$ cat src/rtl/instruction_register.sv
// instruction_register: 16-bit instruction register for the CPU datapath.
// Captures the memory data bus word when enabled, holds it for the control
// unit, and reports whether any word has been captured since reset.
// Optional feature macro: IR_DECODE_EN. When it is defined, the opcode/rd/
// rs1/rs2/imm8 field outputs are slices of the held word. When it is left
// undefined, those ports remain present but are tied to zero.
// Port names follow the existing datapath codebase. rst is active-low and
// asynchronous.

module instruction_register #(
    parameter logic [15:0] RESET_VALUE = 16'h0000
) (
    input  logic        clk,
    input  logic        rst,
    input  logic        en,
    input  logic [15:0] d,
    output logic [15:0] o,
    output logic [3:0]  opcode,
    output logic [3:0]  rd,
    output logic [3:0]  rs1,
    output logic [3:0]  rs2,
    output logic [7:0]  imm8,
    output logic        loaded
);

    logic [15:0] r_ir;
    logic        r_loaded;

    // Capture the instruction word and set the loaded flag; reset wins over enable
    always_ff @(posedge clk or negedge rst) begin
        if (!rst) begin
            r_ir     <= RESET_VALUE;
            r_loaded <= 1'b0;
        end else if (en) begin
            r_ir     <= d;
            r_loaded <= 1'b1;
        end else begin
            r_ir     <= r_ir;
            r_loaded <= r_loaded;
        end
    end

    assign o      = r_ir;
    assign loaded = r_loaded;

`ifdef IR_DECODE_EN
    // Field slices come from the held word, never from d; imm8 overlaps rs1/rs2
    always_comb begin
        opcode = r_ir[15:12];
        rd     = r_ir[11:8];
        rs1    = r_ir[7:4];
        rs2    = r_ir[3:0];
        imm8   = r_ir[7:0];
    end
`else
    // Decode is left to the control unit, so the field ports are held at zero
    always_comb begin
        opcode = 4'h0;
        rd     = 4'h0;
        rs1    = 4'h0;
        rs2    = 4'h0;
        imm8   = 8'h00;
    end
`endif

endmodule

$ cat config.mk
export PLATFORM = ihp-sg13g2
export DESIGN_NAME = instruction_register
export DESIGN_NICKNAME = d
export VERILOG_FILES = /design/src/rtl/instruction_register.sv
export SDC_FILE = /design/constraint.sdc
export NUM_CORES = 1
export LEC_CHECK = 0
export BUFFER_PORTS_ARGS = -buffer_cell sg13g2_buf_2
export CAP_MARGIN = 10
export CELL_PAD_IN_SITES_DETAIL_PLACEMENT = 0
export CELL_PAD_IN_SITES_GLOBAL_PLACEMENT = 2
export CORE_MARGIN = 18
export CORE_UTILIZATION = 24
export CTS_BUF_LIST = sg13g2_buf_4
export DETAILED_ROUTE_END_ITERATION = 16
export PLACE_DENSITY = 0.8
export SLEW_MARGIN = 15
export SYNTH_ARGS = -nofsm -noshare
export SYNTH_HDL_FRONTEND = slang
export SYNTH_SLANG_ARGS = --single-unit
$ cat constraint.sdc
create_clock -name clk -period 0.8 [get_ports clk]
set_clock_uncertainty 0.2 [all_clocks]
set_input_delay 0.04 -clock clk [delete_from_list [all_inputs] [get_ports clk]]
set_output_delay 0.04 -clock clk [all_outputs]
set_load 0.05 [all_outputs]
### Word-level counts from Yosys, hierarchy flattened

Cells that the tools add are included.

| word-level totals | value |
|---|---|
| logic and storage cells | 2 |
| register bits after elaboration | 17 |
| bits of input ports | 19 |
| output and inout port bits | 41 |

### Longest topological paths before layout

Gate-level depths: netlist (run 1).

| depth | value |
|---|---|
| word-level depth | 0 |
| mapped depth | 3 |
| depth with buffers taken out | 1 |

### Worst setup path after synthesis (run 1)

Ideal clock, no wire load.

| timing | value |
|---|---|
| kind | register to register |
| from | register o[0] (netlist name) |
| to | register r_ir[0] (netlist: o[0]) |
| clock period less this slack | 0.781 ns |
| setup slack | 0.019 ns |
| arrival | 0.462 ns |
| stages on the path, launching flop included | 2 |
| setup time | 0.119 ns |
| path buffers | 0 |
| required time | 0.481 ns |
| path through | dfrbpq_1 > mux2_2 |

RTL lines:

| element | line | source |
|---|---|---|
| end signal, assigned | 38 | `r_ir <= r_ir;` |
| end, declared | 26 | `logic [15:0] r_ir;` |

### Final worst setup path (run 1)

| timing | value |
|---|---|
| from | register r_ir[3] (netlist: o[3]) |
| to | output o[3] |

RTL lines:

| element | line | source |
|---|---|---|
| end, declared | 17 | `output logic [15:0] o,` |

No word-level cell between the ends.

==> metrics.md, run 1 <==
| Metric | Value |
|---|---|
| Metal4 wire length | 0 um |
| Pins over their fanout limit | 0 |
| Critical-path cell list | buf_2 |
| Sw frac | between 20% and 30% |
| Clk slew on worst S/H paths | approximately 0.040 ns |
| First-pass GRT wire length | between 4000 and 5000 um |
| Tot GR Track Use | between 3 and 4% |
| CTS Sinks | 17 |
| DR iter-0 viols | 13 |
| Largest net degree at the start of global routing | 9 |
| Slowest-stage cell, CP | dfrbpq_1 |
| Maxcap violations | 0 |
| Final core occ | 36.38% |
| H-tree levels | 2 |
| Register area share after synthesis | 58.70% |
| Vias in the first global route | 606 |
| Num CTS Buffers | 5 |
| IO Pins | 60 |
| Iteration count of the initial detailed-routing pass | 2 |
| Net switching power | between 0.0005 and 0.0006 W |
| CTS root buffer | buf_4 |
| Top delay family on crit path | flip-flops |
| Core Rows | 20 |
| Internal power | 0.001635 W |
| Max Slew Vio Count | 0 |
| Max VDD drop | between 0.003 and 0.004 V |
| Setup TNS | 0 ns |
| Violated checks | negative hold slack |
| GPL Wtd Cong | 0.4791 |
| WL Metal2 | 1777 um |
| Largest cells by area after synthesis | dfrbpq_1, buf_1, mux2_1, mux2_2, buf_16 |
| Final period demand of the worst path | roughly 0.76 ns |
| CTS tree | built |
| Setup violators final | 0 |
| Part of the power in combinational logic | about 23% |
| Yosys cell types | 7 |
| Total power | ~0.0022 W |
| Final hold violation count | 4 |
| Layout area overhead | 47.95% |
| CP Data Arrival Time | between 0.5 and 0.6 ns |
| Mapped Cells | slightly above 60 |
| CP max stage delay | around 0.19 ns |
| Synth warnings | 1 |
| Remaining antenna violation count after routing | 0 |
| Core ar. | just under 0.006 mm2 |
| WL per Instance | between 20 and 30 um |
| Hold buffer count at CTS | 17 |
| Initial antenna violation count | 0 |
| Post-synthesis cell area | about 0.0014 mm2 |
| Critical Path Start Type | flop |
| Peak Freq | about 1300 MHz |
| Sequential power share | a little under three fifths |
| Post-CTS Setup Bufs | 0 |
| Synth area leader | dfrbpq_1 |
| PortBufs | 35 |
| Latest clock arrival within the worst-skew pair | ~0.18 ns |
| Flop and latch count out of synthesis | 17 |
| Layout Cell Area excl Fill | ~0.0021 mm2 |
| Die Height | approximately 110 um |
| Initial Util | approximately 25% |
| P_leak | 246.9 nW |
| Gr ovfl total | 0 |
| Critical path required time | 0.56 ns |
| FILL cells | 360 |
| Worst Hold Class | input port to flop |
| PwrDens | 1035 mW/mm2 |
| Setup CP Type | flop to primary output |
| Share of layout cells above drive strength 1 | 42.62% |
| Via count | approximately 500 |
| Max FO, Critical Path | 2 |
| Final HPWL DP | 2419 um |
| Die Wd | 112.9 um |
| Final period util | between 90% and 100% |
| Metal3 WL | 1359 um |
| CP Buf/Inv Count | 1 |
| Max-slew headroom | between 90% and 100% |
| Die area | about 0.013 mm2 |
| Clk buf depth | 2 |
| WHS | -0.06418 ns |
| Tap cell count | 0 |
| Average size of a mapped cell | roughly 23 um2 |
| Outcome | finished, violations left |
| # nets final | 140 |
| Clk network pwr share | roughly a fifth |
| Total wire length | 3137 um |
| # diodes | 0 |
| Top-area cell type share of the netlist area | roughly 59% |
| Post-DP Area | 0.001689 mm2 |
| Via/cell ratio | 4.131 |
| DRC violations left | 0 |
| Worst slew pin tran | 0.1222 ns |
| Crit. End Element | primary output |
==> cells by family (layout without fill, tap and decap cells) <==
group,count (synthesis),after routing,synth area share (%)
buffers and inverters,26,64,18.67
flip-flops,17,17,58.70
multiplexers,16,16,21.36
other,1,24,0.5115
AND/OR/NAND/NOR,1,1,0.7673
==> metrics by stage <==
stage                     worst slack, ns  std cells
after floorplan                   0.01893         84
after global placement            0.04245         97
after CTS                         0.01769        122
after global routing           -0.0003815        122
final                             0.03639        122
after detailed placement          0.02319         97
==> flip-flops by register name (all words and copies together), names as in the netlist <==
signal,cells
loaded,1
o,16
==> power groups by stage <==
stage | logic [W] | registers, W | clock network (W)
final | 0.000494 | 0.00124 | 0.000443
after global routing | 0.000519 | 0.00124 | 0.000492
after CTS | 0.000477 | 0.00124 | 0.000454
after detailed placement | 0.000426 | 0.00124 | 0
after global placement | 0.000424 | 0.00124 | 0
after floorplan | 0.000217 | 0.00137 | 0
==> path summary, 6_finish.rpt <==
path | slack [ns] | depth (start not counted) | from | end
max in group asynchronous | 0.05 | 3 | rst | o[13]
min in group asynchronous | 0.19 | 2 | rst | o[2]
min | -0.06 | 2 | en | o[0]
max reg2reg | 0.17 | 1 | o[4] | o[4]
min reg2reg | 0.12 | 1 | o[10] | o[10]
max | 0.04 | 1 | o[3] | o[3]
==> per-layer routing <==
metal | track usage [%] | up-vias | share of wire, %
Metal1 | - | 288 | -
Metal2 | 8.742 | 216 | 57
Metal3 | 5.410 | 0 | 43
Metal4 | 0 | 0 | 0
Metal5 | 0 | - | 0
==> Yosys cell counts, drive strengths merged <==
library cell	n
mux2	16
or2	1
buf	26
tielo	1
dfrbpq	17
==> repair_timing <==
action / 4_1_cts / 5_1_grt
endpoints found under the setup margin: 0 / 22
endpoints found under the hold margin: 33 / 4
resized for setup: 0 / 8
==> final cells by class <==
cell class | instances | area (um2) | share of cell area, %
clock inverters | 3 | 16.33 | 0.7779
clock buffers | 5 | 72.58 | 3.457
flip-flops and latches | 17 | 832.8 | 39.67
multi-input cells | 17 | 313.9 | 14.95
tie cells | 24 | 174.2 | 8.297
repair buffers | 56 | 689.5 | 32.84
==> cell usage in the layout (no fill, tap or decap) <==
cell type / n
mux2_2: 7
tielo: 24
dfrbpq_1: 17
or2_2: 1
inv_1: 3
buf_2: 30
buf_8: 1
mux2_1: 9
dlygate4sd3_1: 17
buf_4: 13
No activity file was read; power rests on OpenSTA's default activity.
==> run 2: changes to the inputs <==
--- a/config.mk
+++ b/config.mk
@@ -13,7 +13,7 @@
 export CORE_UTILIZATION = 24
 export CTS_BUF_LIST = sg13g2_buf_4
 export DETAILED_ROUTE_END_ITERATION = 16
-export PLACE_DENSITY = 0.8
+export PLACE_DENSITY = 0.89
 export SLEW_MARGIN = 15
 export SYNTH_ARGS = -nofsm -noshare
 export SYNTH_HDL_FRONTEND = slang
==> run 2 against run 1 <==
Against the previous run:
- the flow still finishes with violations (negative hold slack)
- count of clock-buffer cells in the layout is the same
- design area grew 0.60%
- clock power shrank 3%
- first-iteration DRC count grew 7.7%
- non-clock buffer count is the same
- cell count is the same
- die area is the same
- sequential power is essentially flat
- combinational power grew 0.8%
- total power shrank 0.34%
- global-route usage is essentially flat
- highest routed layer unchanged
- largest power group unchanged
==> metrics.md, run 2 (same netlist as run 1, synthesis figures left out) <==
| Metric | Value |
|---|---|
| Core ar. | 0.005770 mm2 (unchanged) |
| Setup CP Type | input port to asynchronous set/reset pin |
| Final HPWL DP | 2389 um (-1.2%) |
| Setup ws final | 0.01674 ns (-0.01965 ns) |
| FILL cells | 365 (+1.4%) |
| Hold buffer count at CTS | 17 (unchanged) |
| Peak Freq | 1277 MHz (-2.5%) |
| CTS tree | built |
| Vias in the first global route | 598 (-1.3%) |
| Core Rows | 20 (unchanged) |
| GPL Wtd Cong | 0.5408 (+13%) |
| Place WS | 0.08769 ns (+0.06449 ns) |
| Critical-path cell list | dlygate4sd3_1, buf_2, buf_2 |
| Layout area overhead | 48.85% |
| Num CTS Buffers | 5 (unchanged) |
| Initial Util | 24.59% (unchanged) |
| Most used cell, CP | buf_2 |
| WL per Instance | 24.98 um (-2.9%) |
| Post-CTS Setup Bufs | 0 (unchanged) |
| Share of layout cells above drive strength 1 | 42.62% (unchanged) |
| Outcome | finished, violations left |
| Setup violators final | 0 (unchanged) |
| Iteration count of the initial detailed-routing pass | 2 (unchanged) |
| Clk buf depth | 2 (unchanged) |
| CTS Sinks | 17 (unchanged) |
| Initial antenna violation count | 0 (unchanged) |
| Setup TNS | 0 ns (unchanged) |
| Commonest non-fill, non-tap cell in the layout | buf_2 |
| First-pass GRT wire length | 4471 um (+0.16%) |
| Final period demand of the worst path | 0.7833 ns (+0.01965 ns) |
| Final hold violation count | 14 (+10) |
| Total wire length | 3047 um (-2.9%) |
| Remaining antenna violation count after routing | 0 (unchanged) |
| Crit. End Element | asynchronous set/reset pin |
| Max reg flops | 16 (unchanged) |
| Final period util | 97.91% (+2.5 points) |
| H-tree levels | 2 (unchanged) |
| # nets final | 140 (unchanged) |
| Worst Hold Class | input port to flop |
| Critical Path Start Type | input port |
| DR iter-0 viols | 14 (+1) |
| Clk slew on worst S/H paths | 0.04 ns (about the same) |
| Via count | 501 (-0.60%) |
| Slowest-stage cell, CP | dlygate4sd3_1 |
| WHS | -0.08800 ns (-0.02381 ns) |
| Most frequent cells in the layout | buf_2, tielo, dlygate4sd3_1, dfrbpq_1, buf_4 |
| Max-slew headroom | 95.17% (about the same) |
| RSZ-0062 raised after global routing | no |
| Tap cell count | 0 (unchanged) |
| Max FO, Critical Path | 7 (+5) |
| Maxcap violations | 0 (unchanged) |
| Violated checks | negative hold slack |
| Latest clock arrival within the worst-skew pair | 0.18 ns (about the same) |
| DRC violations left | 0 (unchanged) |
| Pins over their fanout limit | 0 (unchanged) |
| Max VDD drop | 0.003776 V (+22%) |
| Gr ovfl total | 0 (unchanged) |
| CP max stage delay | 0.35 ns (+0.16 ns) |
| PortBufs | 35 (unchanged) |
| Via/cell ratio | 4.107 (-0.60%) |
| Final core occ | 36.60% (+0.22 points) |
| # diodes | 0 (unchanged) |
| P_leak | 245.9 nW (-0.42%) |
| Die Wd | 112.9 um (unchanged) |
| Max Slew Vio Count | 0 (unchanged) |
| CP Data Arrival Time | 0.62 ns (+0.10 ns) |
| Die area | 0.01274 mm2 (unchanged) |
| CTS root buffer | buf_4 |
| Critical path required time | 0.64 ns (+0.08 ns) |
| PwrDens | 1025 mW/mm2 (-0.94%) |
| Largest net degree at the start of global routing | 9 (unchanged) |
| Tot GR Track Use | 3.427% (-0.0083 points) |
| Die Height | 112.9 um (unchanged) |
| IO Pins | 60 (unchanged) |
| Worst slew pin tran | 0.1212 ns (-0.001060 ns) |
## run 2: final cells by class
cell class                      instances  area (um2)  share of cell area (%)
Clock buffer                            5       72.58                   3.436
Clock inverter                          3       16.33                  0.7732
Multi-Input combinational cell         17       313.9                   14.86
Sequential cell                        17       832.8                   39.43
Tie cell                               24       174.2                   8.247
Timing Repair Buffer                   56       702.2                   33.25
## run 2: worst max-delay path: cells and delay by family
family                 cells  cell delay [ns]
buffers and inverters      3             0.59
## run 2: metrics by stage
step | hold WS (ns) | total power [W] | cell area [um2] | std cells
after floorplan | -0.06299 | 0.001589 | 1586 | 84
after global placement | 0.02871 | 0.001671 | 1709 | 97
after detailed placement | 0.02938 | 0.001676 | 1709 | 97
after global routing | -0.1013 | 0.002245 | 2112 | 122
final | -0.08800 | 0.002166 | 2112 | 122
after CTS | -0.09391 | 0.002162 | 2076 | 122
## run 2: power breakdown
part           internal, W  switching, W  total (W)
Sequential         0.00121     0.0000271    0.00124
Combinational     0.000189      0.000309   0.000498
Clock             0.000240      0.000189   0.000429
Total              0.00164      0.000525    0.00217
## run 2: final timing paths
kind	cells after the start	to	start	slack [ns]
setup / recovery	3	o[9]	rst	0.02
hold / removal	2	o[3]	en	-0.09
setup reg to reg	1	o[8]	o[8]	0.17
hold reg to reg	1	loaded	loaded	0.12
max in group clk	1	o[6]	o[6]	0.04
min in group asynchronous	2	o[13]	rst	0.21
## run 2: timing repair
action,in CTS,in global routing
resized for setup,0,6
hold endpoints to repair,30,16
endpoints found under the setup margin,0,5
## run 2: metal layers
layer,vias up,wire length [um],GRT usage (%)
Metal5,-,0,0
Metal2,216,1867,9.279
Metal3,0,1180,4.978
Metal1,285,-,-
Metal4,0,0,0
==> run 3: changes to the inputs <==
--- a/config.mk
+++ b/config.mk
@@ -13,7 +13,7 @@
 export CORE_UTILIZATION = 24
 export CTS_BUF_LIST = sg13g2_buf_4
 export DETAILED_ROUTE_END_ITERATION = 16
-export PLACE_DENSITY = 0.89
+export PLACE_DENSITY_LB_ADDON = 0.1
 export SLEW_MARGIN = 15
 export SYNTH_ARGS = -nofsm -noshare
 export SYNTH_HDL_FRONTEND = slang
==> run 3 against run 2 <==
Against the previous run:
- the run still ends with negative hold slack unresolved
- maximum frequency shrank 0.89%
- sequential share of layout area fell by 0.14 points
- cell count rose by 0.82%
- non-clock buffer count is 1 higher
- worst setup slack worse by 0.0070 ns
- die area unchanged
- global-route usage decreased by 0.083 points
- critical path depth unchanged
- routed wire length fell by 3.1%
- count of clock-buffer cells in the layout unchanged
- critical path type unchanged
- critical endpoint is now o[13]
- largest cell class unchanged
==> metrics.md, run 3 (same netlist as run 1, synthesis figures left out) <==
| Metric | Value |
|---|---|
| Outcome | finished, violations left |
| Violated checks | negative hold slack |
| Tap cell count | 0 (unchanged) |
| Maxcap violations | 0 (unchanged) |
| GPL Wtd Cong | 0.4997 (-7.6%) |
| Final period util | 98.78% (+0.87 points) |
| CP Data Arrival Time | 0.62 ns (about the same) |
| Cells after DPL | 97 (unchanged) |
| Max VDD drop | 0.005018 V (+33%) |
| Share of layout cells above drive strength 1 | 42.28% (-0.35 points) |
| FILL cells | 367 (+0.55%) |
| Via/cell ratio | 4.041 (-1.6%) |
| Die Wd | 112.9 um (unchanged) |
| Die area | 0.01274 mm2 (unchanged) |
| Setup ws final | 0.009749 ns (-0.006995 ns) |
| Critical Path Start Type | input port |
| Vias in the first global route | 612 (+2.3%) |
| CTS tree | built |
| Num CTS Buffers | 5 (unchanged) |
| Core Rows | 20 (unchanged) |
| Crit. End Element | asynchronous set/reset pin |
| DR iter-0 viols | 19 (+5) |
| Latest clock arrival within the worst-skew pair | 0.18 ns (about the same) |
| # nets final | 141 (+0.71%) |
| Max-slew headroom | 94.84% (-0.33 points) |
| Setup violators final | 0 (unchanged) |
| Most frequent cells in the layout | buf_2, tielo, dlygate4sd3_1 |
| H-tree levels | 2 (unchanged) |
| DRC violations left | 0 (unchanged) |
| Core ar. | 0.005770 mm2 (unchanged) |
| First-pass GRT wire length | 4262 um (-4.7%) |
| Layout area overhead | 49.36% |
| Clk buf depth | 2 (unchanged) |
| Worst slew pin tran | 0.1294 ns (+0.008194 ns) |
| Remaining antenna violation count after routing | 0 (unchanged) |
| Clk slew on worst S/H paths | 0.04 ns (about the same) |
| PortBufs | 35 (unchanged) |
| Gr ovfl total | 0 (unchanged) |
| WL per Instance | 24.01 um (-3.9%) |
| Peak Freq | 1265 MHz (-0.89%) |
| Critical path required time | 0.63 ns (about the same) |
| PwrDens | 1020 mW/mm2 (-0.51%) |
| Initial Util | 24.59% (unchanged) |
| Post-CTS Setup Bufs | 0 (unchanged) |
| Pins over their fanout limit | 0 (unchanged) |
| Place WS | 0.0005500 ns (-0.08714 ns) |
| Worst Hold Class | input port to flop |
| Max FO, Critical Path | 8 (+1) |
| IO Pins | 60 (unchanged) |
| Setup CP Type | input port to asynchronous set/reset pin |
| Max reg flops | 16 (unchanged) |
| CTS Sinks | 17 (unchanged) |
| Final period demand of the worst path | 0.7903 ns (+0.006995 ns) |
| Commonest non-fill, non-tap cell in the layout | buf_2 |
| CTS root buffer | buf_4 |
| Largest net degree at the start of global routing | 9 (unchanged) |
| # diodes | 0 (unchanged) |
| Total power | 0.002162 W (-0.17%) |
| P_leak | 245.1 nW (-0.31%) |
| Die Height | 112.9 um (unchanged) |
| Tot GR Track Use | 3.344% (-0.083 points) |
| Max Slew Vio Count | 0 (unchanged) |
| Post-Layout Cell Count | 123 (+0.82%) |
| Final hold violation count | 6 (-8) |
| Iteration count of the initial detailed-routing pass | 2 (unchanged) |
| Via count | 497 (-0.80%) |
| WHS | -0.03843 ns (+0.04957 ns) |
| Total wire length | 2953 um (-3.1%) |
| Final HPWL DP | 2405 um (+0.68%) |
| Initial antenna violation count | 0 (unchanged) |
-- run 3: per-layer routing --
metal / vias up / global-route usage, % / wire length (um)
Metal5: - / 0 / 0
Metal4: 0 / 0 / 0
Metal3: 0 / 5.554 / 1299
Metal2: 208 / 8.129 / 1653
Metal1: 289 / - / -
-- run 3: report_power, final --
part	switching, W	total [W]	internal (W)
combinational	0.000306	0.000492	0.000186
sequential	0.0000253	0.00124	0.00121
clock	0.000194	0.000434	0.000240
-- run 3: what timing repair did --
action,in CTS,in global routing
hold buffers,16,2
endpoints found under the setup margin,0,6
resized for setup,0,6
hold endpoints to repair,25,8
-- run 3: stage by stage --
step / TNS, ns / area (um2) / hold WS [ns] / utilization [%]
6_report: 0 / 2119 / -0.03843 / 36.73
5_1_grt: -0.04980 / 2119 / -0.02928 / 36.73
4_1_cts: 0 / 2054 / -0.1612 / 35.60
3_5_place_dp: 0 / 1704 / 0.03303 / 29.53
3_3_place_gp: 0 / 1704 / 0.03108 / 29.53
2_1_floorplan: 0 / 1586 / -0.06299 / -
-- run 3: worst paths after layout --
| check | depth (start not counted) | slack (ns) | endpoint | from |
|---|---|---|---|---|
| max | 3 | 0.01 | o[13] | rst |
| min | 2 | -0.04 | o[14] | en |
| max reg2reg | 1 | 0.17 | o[13] | o[13] |
| min reg2reg | 1 | 0.12 | o[12] | o[12] |
| max in group clk | 1 | 0.04 | o[6] | o[6] |
| min in group asynchronous | 2 | 0.23 | o[9] | rst |
-- run 3: cell type report --
cell class / count / area (um2) / share of cell area, %
Sequential cell: 17 / 832.8 / 39.30
Timing Repair Buffer: 57 / 709.4 / 33.48
Multi-Input combinational cell: 17 / 313.9 / 14.81
Tie cell: 24 / 174.2 / 8.219
Clock buffer: 5 / 72.58 / 3.425
Clock inverter: 3 / 16.33 / 0.7705
-- run 3: worst max-delay path, stage by stage --
cell and delay (ns):
buf_2 0.06, dlygate4sd3_1 0.37, buf_2 0.15
